$ cat src/rtl/uart_pkg.sv
// Shared uart_core register map and TX scheduler state encoding.
package uart_pkg;

    localparam logic [11:0] ADDR_BAUD      = 12'h000;
    localparam logic [11:0] ADDR_TX_DATA   = 12'h004;
    localparam logic [11:0] ADDR_TX_LEVEL  = 12'h018;
    localparam logic [11:0] ADDR_RD_EN_TXF = 12'h01C;

    typedef enum logic [2:0] {
        INIT,
        IDLE,
        LOAD,
        LEVEL,
        START,
        STOP,
        WAIT
    } sched_state_e;

endpackage

$ cat src/rtl/uart_tx_sched_rr_arbiter.sv
// Combinational round-robin pick: first request at or after ptr_i, wrapping.
module rr_arbiter #(
    parameter int NREQ = 4,
    parameter int IW   = (NREQ > 1) ? $clog2(NREQ) : 1
) (
    input  logic [NREQ-1:0] req_i,
    input  logic [IW-1:0]   ptr_i,
    output logic [NREQ-1:0] gnt_o,
    output logic [IW-1:0]   idx_o,
    output logic            any_o
);

    int j;

    always_comb begin
        gnt_o = '0;
        idx_o = '0;
        any_o = 1'b0;
        j     = 0;
        for (int k = 0; k < NREQ; k++) begin
            j = int'(ptr_i) + k;
            if (j >= NREQ) j = j - NREQ;
            if (!any_o && req_i[j]) begin
                any_o    = 1'b1;
                gnt_o[j] = 1'b1;
                idx_o    = IW'(j);
            end
        end
    end

endmodule

$ cat src/rtl/uart_tx_sched.sv
// Shares one uart_core transmitter among NREQ byte streams by sequencing
// its TX registers directly; burst completion is purely timer-based.
module uart_tx_sched #(
    parameter int          NREQ       = 4,
    parameter int          BURST_MAX  = 7,
    parameter logic [15:0] BAUD_DIV   = 16'd868,
    parameter int          GUARD_BITS = 2
) (
    input  logic              clk_i,
    input  logic              rst_ni,
    input  logic [NREQ-1:0]   req_valid_i,
    input  logic [NREQ*8-1:0] req_data_i,
    input  logic [NREQ-1:0]   req_last_i,
    output logic [NREQ-1:0]   req_ready_o,
    output logic              reg_we_o,
    output logic [11:0]       reg_addr_o,
    output logic [31:0]       reg_wdata_o,
    output logic              reg_re_o,
    output logic [NREQ-1:0]   grant_o,
    output logic              busy_o,
    output logic              burst_done_o
);

    import uart_pkg::*;

    localparam int IW = (NREQ > 1) ? $clog2(NREQ) : 1;

    sched_state_e    state_q, state_d;
    logic [IW-1:0]   rr_ptr_q, rr_ptr_d;
    logic [IW-1:0]   gidx_q, gidx_d;
    logic [NREQ-1:0] grant_q, grant_d;
    logic [2:0]      cnt_q, cnt_d;
    logic [23:0]     timer_q, timer_d;
    logic            we_q, we_d;
    logic [11:0]     addr_q, addr_d;
    logic [31:0]     wdata_q, wdata_d;
    logic            done_q, done_d;
    logic            busy_q, busy_d;

    logic [NREQ-1:0] arb_gnt;
    logic [IW-1:0]   arb_idx;
    logic            arb_any;
    logic            acc;
    logic [7:0]      cur_byte;

    rr_arbiter #(
        .NREQ (NREQ),
        .IW   (IW)
    ) u_arb (
        .req_i (req_valid_i),
        .ptr_i (rr_ptr_q),
        .gnt_o (arb_gnt),
        .idx_o (arb_idx),
        .any_o (arb_any)
    );

    // Ready is the only path from requester inputs to outputs: it must
    // reflect same-cycle valid for the handshake to be lossless.
    always_comb begin
        acc         = (state_q == LOAD) && req_valid_i[gidx_q];
        req_ready_o = acc ? grant_q : '0;
        cur_byte    = req_data_i[int'(gidx_q)*8 +: 8];
    end

    always_comb begin
        state_d  = state_q;
        rr_ptr_d = rr_ptr_q;
        gidx_d   = gidx_q;
        grant_d  = grant_q;
        cnt_d    = cnt_q;
        timer_d  = timer_q;
        we_d     = 1'b0;
        addr_d   = '0;
        wdata_d  = '0;
        done_d   = 1'b0;
        unique case (state_q)
            INIT: begin
                we_d    = 1'b1;
                addr_d  = ADDR_BAUD;
                wdata_d = {16'h0, BAUD_DIV};
                state_d = IDLE;
            end
            IDLE: begin
                if (arb_any) begin
                    grant_d = arb_gnt;
                    gidx_d  = arb_idx;
                    if (int'(arb_idx) == NREQ - 1) rr_ptr_d = '0;
                    else rr_ptr_d = arb_idx + 1'b1;
                    state_d = LOAD;
                end
            end
            LOAD: begin
                if (acc) begin
                    we_d    = 1'b1;
                    addr_d  = ADDR_TX_DATA;
                    wdata_d = {24'h0, cur_byte};
                    cnt_d   = cnt_q + 3'd1;
                    if (req_last_i[gidx_q] ||
                        (4'(cnt_q) + 4'd1 == 4'(BURST_MAX)))
                        state_d = LEVEL;
                end else if (cnt_q != 3'd0) begin
                    state_d = LEVEL;
                end
            end
            LEVEL: begin
                we_d    = 1'b1;
                addr_d  = ADDR_TX_LEVEL;
                wdata_d = {29'h0, cnt_q};
                state_d = START;
            end
            START: begin
                we_d    = 1'b1;
                addr_d  = ADDR_RD_EN_TXF;
                wdata_d = 32'd1;
                state_d = STOP;
            end
            STOP: begin
                we_d    = 1'b1;
                addr_d  = ADDR_RD_EN_TXF;
                wdata_d = 32'd0;
                timer_d = (24'(cnt_q) * 24'd10 + 24'(GUARD_BITS))
                          * 24'(BAUD_DIV);
                state_d = WAIT;
            end
            WAIT: begin
                timer_d = timer_q - 24'd1;
                if (timer_q <= 24'd1) begin
                    timer_d = '0;
                    done_d  = 1'b1;
                    grant_d = '0;
                    cnt_d   = '0;
                    state_d = IDLE;
                end
            end
            default: state_d = INIT;
        endcase
        busy_d = (state_d != IDLE);
    end

    always_ff @(posedge clk_i or negedge rst_ni) begin
        if (!rst_ni) begin
            state_q  <= INIT;
            rr_ptr_q <= '0;
            gidx_q   <= '0;
            grant_q  <= '0;
            cnt_q    <= '0;
            timer_q  <= '0;
            we_q     <= 1'b0;
            addr_q   <= '0;
            wdata_q  <= '0;
            done_q   <= 1'b0;
            busy_q   <= 1'b0;
        end else begin
            state_q  <= state_d;
            rr_ptr_q <= rr_ptr_d;
            gidx_q   <= gidx_d;
            grant_q  <= grant_d;
            cnt_q    <= cnt_d;
            timer_q  <= timer_d;
            we_q     <= we_d;
            addr_q   <= addr_d;
            wdata_q  <= wdata_d;
            done_q   <= done_d;
            busy_q   <= busy_d;
        end
    end

    assign reg_we_o     = we_q;
    assign reg_addr_o   = addr_q;
    assign reg_wdata_o  = wdata_q;
    assign reg_re_o     = 1'b0;
    assign grant_o      = grant_q;
    assign busy_o       = busy_q;
    assign burst_done_o = done_q;

endmodule

$ cat config.mk
export PLATFORM = ihp-sg13g2
export DESIGN_NAME = uart_tx_sched
export DESIGN_NICKNAME = d
export VERILOG_FILES = /design/src/rtl/uart_pkg.sv /design/src/rtl/uart_tx_sched_rr_arbiter.sv /design/src/rtl/uart_tx_sched.sv
export SDC_FILE = /design/constraint.sdc
export NUM_CORES = 1
export LEC_CHECK = 0
export ABC_AREA = 1
export BUFFER_PORTS_ARGS = -buffer_cell sg13g2_buf_2
export CAP_MARGIN = 20
export CELL_PAD_IN_SITES_DETAIL_PLACEMENT = 0
export CELL_PAD_IN_SITES_GLOBAL_PLACEMENT = 1
export CORE_MARGIN = 18
export CORE_UTILIZATION = 43
export DETAILED_ROUTE_END_ITERATION = 8
export GPL_ROUTABILITY_DRIVEN = 0
export MAX_ROUTING_LAYER = Metal4
export PLACE_DENSITY = 0.87
export SLEW_MARGIN = 40
export SYNTH_ARGS = -nofsm -noshare
export SYNTH_HDL_FRONTEND = slang
export SYNTH_SLANG_ARGS = --single-unit
export TNS_END_PERCENT = 100
$ cat constraint.sdc
create_clock -name clk_i -period 1.9 [get_ports clk_i]
set_input_delay 0.095 -clock clk_i [delete_from_list [all_inputs] [get_ports clk_i]]
set_output_delay 0.095 -clock clk_i [all_outputs]
set_load 0.02 [all_outputs]
Word level (Yosys, flattened, before mapping)
Cells that the tools add are included.
{ "word_totals": {"reg_bits": 85, "word_cells": 141} }
{ "op_classes": {"add_sub_neg": 12, "multipliers": 2, "magnitude_cmp": 14, "n_eq_ne": 12, "shifts": 1, "mux": 64, "n_bitwise": 3, "reduce_logical": 22} }
{ "op_table": {"columns": ["operator", "n"], "rows": [
  [">= comparator 32 x 1 -> 1 bit (second input constant)", 4],
  ["less-than comparator 32 x 4 -> 1 bit (second input constant)", 4],
  ["2-to-1 mux 32 bit", 4],
  [">= comparator 32 x 4 -> 1 bit (second input constant)", 3],
  ["subtractor 32 x 4 -> 32 bit (second input constant)", 3],
  ["case mux 24 bit (2 select lines)", 1],
  ["case mux 10 bit (4 select lines)", 1],
  ["variable part select 32 x 6 -> 8 bit", 1],
  ["2-to-1 mux 4 bit", 7],
  ["<= comparator 24 x 1 -> 1 bit (second input constant)", 1],
  ["2-to-1 mux 24 bit", 1],
  ["2-to-1 mux 3 bit", 8],
  ["subtractor 24 x 1 -> 24 bit (second input constant)", 1],
  ["2-to-1 mux 1 bit", 21],
  ["case mux 3 bit (7 select lines)", 1],
  ["multiplier 8 x 8 -> 16 bit (second input constant)", 1],
  ["case mux 5 bit (3 select lines)", 1],
  ["binary-select mux 1 bit (select 2 bit)", 6],
  ["bitwise OR 4 bit", 3],
  ["2-to-1 mux 2 bit", 5],
  ["equality test 3 bit (second input constant)", 3],
  ["adder 7 x 2 -> 8 bit (second input constant)", 1],
  ["demux 1 bit (select 2 bit)", 4],
  ["logical AND 1 bit", 8],
  ["28 further kinds", 37]
]} }

Longest topological paths before layout
Gate-level depths: netlist of run 1.
{ "depth": {"ltp_word": 18, "ltp_mapped": 13, "depth_no_buf": 12} }

Modules after synthesis
A second synthesis of run 1 with hierarchy kept.
{ "hier_totals": {"cells_unflattened": 522, "hier_area_um2": 6426.5} }
{ "by_module_without_submodules": {"columns": ["module", "n_inst", "cells_each", "area_per_inst_um2", "seq_area_each_um2"], "rows": [
  ["uart_tx_sched", 1, 431, 5644.5, 2547.4],
  ["rr_arbiter", 1, 91, 782.0, 0.0]
]} }

Worst setup path after synthesis of run 1
OpenSTA, ideal clock, no wires.
{ "synth_timing": {"kind": "reg2reg", "startpoint": "register timer_q[1]", "endpoint": "register timer_q[21]", "arrival_time_ns": 1.073, "setup_slack_ns": 0.708, "path_stages_with_launch": 11, "path_buffers": 0, "synth_period_minus_slack_ns": 1.192, "cell_sequence": "dfrbpq_1 nor2_2 nand3_1 nor3_2 nand3_1 nor2b_2 nand3_1 nand2_1 nand2_1 nand2_1 nand2_1"} }
{ "synth_between": {"elab_chain_cells": 3, "elab_cells_between_ends": 4} }
{ "synth_rtl": {"columns": ["element", "line", "text"], "rows": [
  ["start, declared", "uart_tx_sched.sv:33", "logic [23:0] timer_q, timer_d;"],
  ["start signal, assigned", "uart_tx_sched.sv:159", "timer_q <= timer_d;"],
  ["subtractor 24 x 1 -> 24 bit / <= comparator 24 x 1 -> 1 bit (equally long branches)", "uart_tx_sched.sv:126, uart_tx_sched.sv:127", null],
  ["2-to-1 mux 24 bit (*)", "uart_tx_sched.sv:127", "if (timer_q <= 24'd1) begin"],
  ["case mux 24 bit (2 select lines) (*)", "uart_tx_sched.sv:76", "unique case (state_q)"]
]} }
Every way passes the cells marked *; elsewhere a longest branch is shown, timed or not.
A chain may end at the register's enable or synchronous reset.

Worst setup path in the final report of run 1
{ "layout_timing": {"startpoint": "register state_q[1]", "endpoint": "register cnt_q[2]"} }
{ "layout_between": {"elab_chain_cells": 4, "elab_cells_between_ends": 8} }
{ "layout_rtl": {"columns": ["element", "line", "text"], "rows": [
  ["start, declared", "uart_tx_sched.sv:28", "sched_state_e state_q, state_d;"],
  ["start signal, assigned", "uart_tx_sched.sv:154", "state_q <= state_d;"],
  ["equality test 3 x 2 -> 1 bit", "uart_tx_sched.sv:60, uart_tx_sched.sv:76", null],
  ["logical AND 1 bit", "uart_tx_sched.sv:60", "acc = (state_q == LOAD) && req_valid_i[gidx_q];"],
  ["!= test 2 bit (no line)", null, null],
  ["AND reduction 3 bit (no line)", null, null],
  ["end signal, assigned", "uart_tx_sched.sv:158", "cnt_q <= cnt_d;"],
  ["end, declared", "uart_tx_sched.sv:32", "logic [2:0] cnt_q, cnt_d;"]
]} }
Several ways; a longest one is shown, not always the timed one.

==> results of run 1 <==
-- logic make-up (layout without fill, tap and decap cells) --
kind of cell              Yosys count  in the layout
xor gates and xnor gates            5              5
other                               1             32
DFF                                52             52
and+or+nand+nor                   186            186
AOI/OAI and AO/OA                 111            111
buffers and inverters             110            167
-- synthesized netlist by cell type --
master           number  area, um2
sg13g2_xnor2_1        4       58.1
sg13g2_nor2b_1        6       54.4
sg13g2_nand4_1        4       43.5
sg13g2_inv_1         58        316
sg13g2_a21oi_1       40        363
sg13g2_buf_4          2       29.0
sg13g2_a221oi_1       3       43.5
sg13g2_a22oi_1        9       97.6
sg13g2_tielo          1       7.26
sg13g2_nand3b_1       3       38.1
sg13g2_nor2b_2        2       25.4
sg13g2_dfrbpq_1      52       2550
sg13g2_nand3_1       22        200
sg13g2_buf_8          1       23.6
sg13g2_and3_1         1       12.7
sg13g2_nand2_1       72        523
sg13g2_buf_1         41        298
sg13g2_inv_2          5       36.3
sg13g2_a21o_1         5       63.5
sg13g2_o21ai_1       54        490
sg13g2_nor2_2         5       54.4
sg13g2_buf_2          3       27.2
sg13g2_nand2b_1       7       63.5
sg13g2_nor3_2         2       32.7
sg13g2_nor3_1         9       81.6
sg13g2_nand2_2        1       10.9
sg13g2_xor2_1         1       14.5
sg13g2_nor2_1        52        377
-- registers in the layout, indices dropped and copies added (netlist names) --
register	count
cnt_q	3
state_q	3
reg_addr_o	2
rr_ptr_q	2
grant_o	4
burst_done_o	1
gidx_q	2
reg_wdata_o	9
busy_o	1
reg_we_o	1
timer_q	24
-- report_power, final --
group / total [mW] / switching, mW / internal (mW)
logic: 0.103 / 0.0677 / 0.0356
clock network: 0.415 / 0.233 / 0.181
registers: 1.42 / 0 / 1.42
total: 1.94 / 0.301 / 1.64
-- per-layer routing --
metal | up-vias | global-route usage, % | wire, um
Metal4 | 0 | 0.0195 | 275
Metal5 | - | - | 0
Metal2 | 1373 | 18.2 | 6520
Metal1 | 1661 | - | -
Metal3 | 74 | 11.0 | 5370
-- how the worst min path moves through the flow --
stage | from | endpoint | slack (ns) | cells past startpoint
3_5_place_dp | timer_q[23]$_DFFE_PN0P_ | timer_q[23]$_DFFE_PN0P_ | 0.28 | 2
6_report | rst_ni | timer_q[4]$_DFFE_PN0P_ | 0.07 | 1
3_3_place_gp | timer_q[23]$_DFFE_PN0P_ | timer_q[23]$_DFFE_PN0P_ | 0.27 | 2
4_1_cts | rst_ni | timer_q[4]$_DFFE_PN0P_ | 0.06 | 1
5_1_grt | rst_ni | timer_q[4]$_DFFE_PN0P_ | 0.06 | 1
2_1_floorplan | rst_ni | burst_done_o$_DFF_PN0_ | 0.19 | 0
-- final cells by class --
type | count | area share (%)
clock buffers | 9 | 1.95
clock inverters | 4 | 0.324
inverters | 63 | 5.24
multi-input cells | 302 | 39.4
flip-flops and latches | 52 | 38.0
tie cells | 32 | 3.46
repair buffers | 91 | 11.6
-- per-stage QoR --
stage | total power, mW | hold WS (ns) | area [um2] | cells | util (%)
floorplan | 1.50 | 0.192 | 6160 | 496 | -
finish | 1.94 | 0.0688 | 6710 | 553 | 50.5
CTS | 1.95 | 0.0639 | 6710 | 553 | 50.5
global placement | 1.54 | 0.265 | 6560 | 540 | 49.4
global route | 2.00 | 0.0614 | 6710 | 553 | 50.5
detailed placement | 1.54 | 0.284 | 6560 | 540 | 49.4
-- critical path: stages (launching register included) --
cell	delay (ns)
sg13g2_dfrbpq_1	0.23
sg13g2_inv_1	0.10
sg13g2_nor3_2	0.31
sg13g2_inv_2	0.19
sg13g2_nor2_2	0.19
sg13g2_inv_2	0.08
sg13g2_nand2_1	0.10
sg13g2_nand2_1	0.08
sg13g2_xnor2_1	0.10
sg13g2_nor2_1	0.05
==> results by stage, run 1 <==
STA:
- The worst path meets setup with 0.350 ns of slack.
- The part of the cycle the worst path needs is 81.6%.
- For the pin with the worst max-slew slack, the measured transition is 0.337 ns.
- Setup repair after global routing left no endpoint under its margin.
- The number of max-fanout violations in the final report is 0.
- On the final layout, the worst clock skew is 0.00676 ns.
- The maximum achievable frequency is 645 MHz.
- The number of hold-slack violations in the final timing report is 0.
- Setup violations remaining at the end of the flow were counted as 0.
- The number of pins exceeding their max-slew limit in the final report is 0.
- The time the worst path needs with I/O delays and setup is 1.55 ns.
- After routing, the total negative slack on setup checks comes to 0 ns.
- The worst pin sits at a relative slew slack of 86.6%.

Synthesis:
- The synthesized netlist devotes 17.8% of its cell area to compound gates.
- After Yosys synthesis, XOR and XNOR cells account for 1.22% of the synthesized area.
- The number of distinct library cells after synthesis is 28.
- The number of standard cells after synthesis is 465.
- The count of warnings emitted by yosys is 1.
- The count of state elements after synthesis is 52.
- After synthesis, the largest family of logic cells by area is simple AND/OR/NAND/NOR gates.
- Of the synthesized area, sequential elements account for 43.0%.
- The fraction of the mapped netlist area in simple logic gates is 25.6%.
- The share of cell area taken by muxes after synthesis is 0%.
- Summing every instance area after synthesis gives 5930 um2.
- Dividing the synthesized area by the synthesized cell count gives 12.8 um2.

Setup path:
- At the worst endpoint, the arrival time is 1.66 ns.
- Of all nets on the critical path, the largest fanout is 8.
- The end point of the critical path is cnt_q[2]$_DFFE_PN0P_.
- The reg-to-reg startpoint is state_q[1]$_DFF_PN0_.
- The kind of capture point of the worst setup path is a flop.
- The worst register-to-register path has a setup slack of 0.35 ns.
- The terminus of the critical flop-to-flop path is cnt_q[2]$_DFFE_PN0P_.
- The critical path class is reg2reg.
- The start point of the critical path is state_q[1]$_DFF_PN0_.
- The depth of the most critical reg-to-reg path is 9.
- STA classifies the critical path startpoint as a flop.
- At the worst endpoint, the required time is between 2 and 2.5 ns.

Run:
- The reported max-cap violation count is 0.

Floorplanning:
- The die area is 23500 um2.
- The total I/O pin count is 98.
- In this run the vertical extent of the chip is approximately 150 um.
- The floorplan step defined a core boundary enclosing 13300 um2.
- Row generation in the floorplan step produced 30 rows.
- The die extent in x is 153 um.
- The flow inserted 0 tap cells.
- Once the floorplan was initialized, standard cells occupied 44.7% of the core.

CTS:
- The tree is rooted in a sg13g2_buf_4.
- The number of post-CTS setup repair buffers is 0.
- Post-CTS repair changed the size of 0 cells.
- Buffers inserted to repair hold after CTS numbered 0.
- TritonCTS built the clock tree.
- The number of levels the H-tree was split into is 3.
- The later pin in the worst-skew pair is clocked with a latency of approximately 0.23 ns.
- TritonCTS created 9 clock buffers.
- The clock drives 52 sinks.
- The clock transition time at the flip-flop clock pins of the worst setup and hold paths is 0.05 ns.
- The number of buffers between clock root and the deepest sink is 2.

Run status:
- The run finished with clean final reports.

Global routing:
- The remaining global-route overflow is 0.
- The first global-routing pass estimated about 20000 um of wire.
- Global routing consumed, over all layers together, 9.87% of the routing resources.
- The via count of the first global-routing pass is 3216.
- The initial antenna violation count came to 0.
- Entering global routing, the biggest net connects 9 pins.

Layout:
- The area of all sequential standard cells is 2550 um2.
- The number of diodes added for antenna fixing is 0.
- Leaving out fill and tap cells, the most frequent cells in the layout are 72 x sg13g2_nand2_1, 66 x sg13g2_buf_2, 62 x sg13g2_inv_1, 54 x sg13g2_o21ai_1.
- The filler cells instantiated in the layout total between 800 and 900.
- The footprint of the multi-input gates is 2650 um2.
- Compared with the post-synthesis result, the final layout area differs by 13.2%.
- In the final layout, the share of cells above drive strength 1 is 16.3%.
- At the end of the flow, the number of nets in the layout was 593.
- The most common library cell in the layout ignoring fill and taps is sg13g2_nand2_1.

Detailed routing:
- The average wire per standard cell is between 20 and 25 um.
- The detailed-routing iteration count for the pre-antenna-repair pass is 5.
- After detailed routing, the number of remaining DRC violations is 0.
- The DRC marker count from the first detailed-route iteration is ~100.
- The total detailed-routing wirelength is roughly 12000 um.
- The overall via count from detail_route is around 3100.
- The per-cell via count in the routed design is ~5.6.
- The detail route stage leaves a number of antenna-violating nets equal to 0.

Placement:
- The HPWL after detailed placement is ~9900 um.
- OpenSTA, run right after detailed placement, puts the worst setup slack at 0.382 ns.
- Input and output buffers added on the ports amount to 65.

Pwr:
- The leakage power summed over all cells is 430 nW.
- VDD sags by at most 3.50 mV.
- The power per cell area is slightly below 300 nW/um2.

Worst hold path:
- The worst hold path belongs to the class in2async.
No activity file was read; power rests on OpenSTA's default activity.
==> inputs of run 2 (changes only) <==
--- a/config.mk
+++ b/config.mk
@@ -11,11 +11,11 @@
 export CELL_PAD_IN_SITES_DETAIL_PLACEMENT = 0
 export CELL_PAD_IN_SITES_GLOBAL_PLACEMENT = 1
 export CORE_MARGIN = 18
-export CORE_UTILIZATION = 43
+export CORE_UTILIZATION = 36
 export DETAILED_ROUTE_END_ITERATION = 8
 export GPL_ROUTABILITY_DRIVEN = 0
 export MAX_ROUTING_LAYER = Metal4
-export PLACE_DENSITY = 0.87
+export PLACE_DENSITY = 0.77
 export SLEW_MARGIN = 40
 export SYNTH_ARGS = -nofsm -noshare
 export SYNTH_HDL_FRONTEND = slang
==> constraint.sdc (replaced) <==
create_clock -name clk_i -period 1.4 [get_ports clk_i]
set_input_delay 0.07 -clock clk_i [delete_from_list [all_inputs] [get_ports clk_i]]
set_output_delay 0.07 -clock clk_i [all_outputs]
set_load 0.02 [all_outputs]
==> run 2 against run 1 <==
Utilization is 5.9 points lower. Via count is 2.3% higher. Flip-flop and latch count stayed put. Combinational power is 38% higher. Non-clock buffer count is 43 higher. Largest power group unchanged. Critical endpoint is now timer_q[21]$_DFFE_PN0P_. Largest cell class unchanged. Hold slack hardly changed. Clock-buffer cell count stayed put. Clock power is 36% higher.
==> results by stage, run 2 (same netlist as run 1, synthesis figures left out) <==
Run status:
- The run finished with clean final reports.

CTS:
- The number of levels the H-tree was split into is 3.
- The number of clock buffers added by TritonCTS is 9.
- TritonCTS built the clock tree.
- The number of hold buffers added after CTS was 0.
- Clock tree synthesis selected as its root buffer the cell sg13g2_buf_4.
- The number of buffers between clock root and the deepest sink is 2.
- The clock transition time at the flip-flop clock pins of the worst setup and hold paths is ~0.05 ns.
- The number of clock sinks seen by CTS is 52.
- The clock latency on the worst-skew pair is 0.24 ns.

Setup path:
- The critical path class is reg2reg.
- The nature of the critical path startpoint is a flop.
- In this run the worst setup path begins at timer_q[1]$_DFFE_PN0P_.
- Across all register-to-register paths, the minimum setup slack is 0.08 ns.
- The endpoint arrival time on the critical path is 1.44 ns.
- At the worst endpoint, the required time is 1.52 ns.
- Along the worst path, the maximum fanout reaches 4.
- STA classifies the critical path endpoint as a flop.
- The reg-to-reg startpoint is timer_q[1]$_DFFE_PN0P_.

STA:
- Setup violations remaining at the end of the flow were counted as 0.
- Setup repair after global routing could not meet its margin everywhere.
- The actual transition at the worst max-transition pin is ~0.24 ns.
- In this run the tightest slew margin relative to its limit is 90.6%.
- The setup clock skew after layout is 0.00691 ns.
- The number of hold-slack violations in the final timing report is 0.
- The worst-case hold slack is 0.0688 ns.
- The number of pins exceeding their max-slew limit in the final report is 0.
- The number of max-fanout violations in the final report came to 0.
- The worst path uses a little over nine tenths of the clock period.
- The time the worst path needs with I/O delays and setup is 1.32 ns.
- The maximum achievable frequency is 757 MHz.

Detailed routing:
- The per-cell via count in the routed design is 5.34.
- After the first detailed-routing iteration, the DRC count stood at 116.
- The detailed-routing iteration count for the pre-antenna-repair pass is 4.
- The post-route DRC violation count is 0.
- Wire segments on Metal3 add up to 5610 um in the final route.
- The detailed router put a total of approximately 6700 um of wire on Metal2.
- The number of nets still failing antenna checks after routing is 0.
- After detailed routing, the Metal4 layer carries 215 um of wire.
- The total detailed-routing wirelength is 12600 um.
- The top layer reached by signal wires is Metal4.
- For this block, the via count after detailed routing is 3181.
- The average wire per standard cell is about 21 um.

Global routing:
- The first global-routing pass estimated 20300 um of wire.
- The initial antenna violation count is 0.
- The all-layer global routing usage is 8.96%.
- The remaining global-route overflow is 0.
- The via count of the first global-routing pass is between 3000 and 4000.
- Entering global routing, the biggest net connects 9 pins.

Placement:
- Summed over all nets, the half-perimeter wirelength after detailed placement is ~10000 um.
- The number of port buffers is 65.
- Once placement completed, the tool counted placed cells totaling 566.

Floorplanning:
- The initialized floorplan defines 33 standard-cell rows.
- For this floorplan the total number of well-tap instances is 0.
- The total I/O pin count is just under 100.
- The y dimension of the die is approximately 160 um.
- The die area is 27000 um2.
- The total core area is 15900 um2.
- The initial cell density of the core is 37.2%.
- The die is approximately 160 um wide.

Layout:
- The fraction of layout instances using a drive strength above 1 is 18.0%.
- The most common library cell in the layout ignoring fill and taps is sg13g2_nand2_1.
- In the layout the commonest cells are 71 x sg13g2_nand2_1, 67 x sg13g2_buf_2, 63 x sg13g2_buf_1, 61 x sg13g2_inv_1, 54 x sg13g2_o21ai_1.
- The final layout contains 636 nets.
- The synthesis-to-finish area growth is 20.0%.
- The flip-flop count of the largest register after layout is 24.
- The finished layout holds slightly below 600 standard cells, fillers aside.
- The repair_antennas step left the layout with diodes totalling 0.
- The largest register by flop count is timer_q.

Pwr:
- The leakage power summed over all cells is between 500 and 600 nW.
- The worst vdd rail ir drop is 7.46 mV.
- The design draws 2.64 mW.
- Power spread over the standard cell area amounts to about 370 nW/um2.

Worst hold path:
- The worst min-delay path startpoint is req_data_i[27].
- The path class of the lowest-slack min-delay path is in2reg.

Run:
- The reported max-cap violation count is 0.
[run 2: cell types whose count changed in the layout (fill, tap and decap cells not counted), moves of 2 or more]
cell             previous run  this run
sg13g2_buf_1               25        63
sg13g2_dfrbpq_1            52        48
sg13g2_dfrbpq_2             0         4
sg13g2_buf_4                9        11
sg13g2_buf_8                0         2
sg13g2_nor2_1              52        50
sg13g2_nor2_2               5         7
sg13g2_nor3_1               9         7
sg13g2_nor3_2               2         4
[run 2: power breakdown]
group / switching (mW) / internal, mW
clock network: 0.319 / 0.246
registers: 0 / 1.93
logic: 0.0932 / 0.0491
total: 0.412 / 2.23
[run 2: cell type report]
cell class              instances  area [um2]
clock buffers                   9         131
repair buffers                134        1140
tie cells                      32         232
multi-input cells             302        2680
flip-flops and latches         52        2550
inverters                      63         354
fillers                      1051        8810
clock inverters                 4        21.8
[run 2: path summary, 6_finish.rpt]
kind,endpoint,depth (start not counted)
worst max-delay path,timer_q[21]$_DFFE_PN0P_,11
worst min-delay path,reg_wdata_o[3]$_DFF_PN0_,3
worst max register to register,timer_q[21]$_DFFE_PN0P_,11
worst min register to register,timer_q[23]$_DFFE_PN0P_,2
max in group asynchronous,reg_wdata_o[6]$_DFF_PN0_,3
min in group asynchronous,timer_q[10]$_DFFE_PN0P_,1
[run 2: routing by layer]
layer   up-vias  track usage, %
Metal2     1396            16.4
Metal3       38            10.1
Metal5        -               -
Metal1     1747               -
Metal4        0               0
[run 2: worst max-delay path: stages (launching register included)]
cell and delay [ns]:
sg13g2_dfrbpq_2 0.20, sg13g2_nor2_2 0.09, sg13g2_nand3_1 0.17, sg13g2_buf_1 0.11, sg13g2_nor3_2 0.09, sg13g2_nand3_1 0.14
sg13g2_nor2b_2 0.10, sg13g2_nand3_1 0.13, sg13g2_nand2_1 0.06, sg13g2_nand2_1 0.05, sg13g2_nand2_1 0.04, sg13g2_nand2_1 0.04
[run 2: timing repair]
item / in CTS / in global routing
setup buffers: 0 / 17
resized for setup: 0 / 13
cloned: 0 / 0
pin swaps: 1 / 12
setup endpoints to repair: 1 / 31
[run 2: through the flow]
| step | util, % | setup TNS [ns] | setup slack (ns) | instance area [um2] |
|---|---|---|---|---|
| finish | 44.7 | 0 | 0.0792 | 7120 |
| global route | 44.7 | -0.0943 | -0.0422 | 7120 |
| CTS | 43.5 | 0 | 0.00257 | 6930 |
| detailed placement | 42.5 | 0 | 0.0238 | 6770 |
| global placement | 42.5 | 0 | 0.0215 | 6770 |
| floorplan | - | 0 | 0.208 | 6160 |
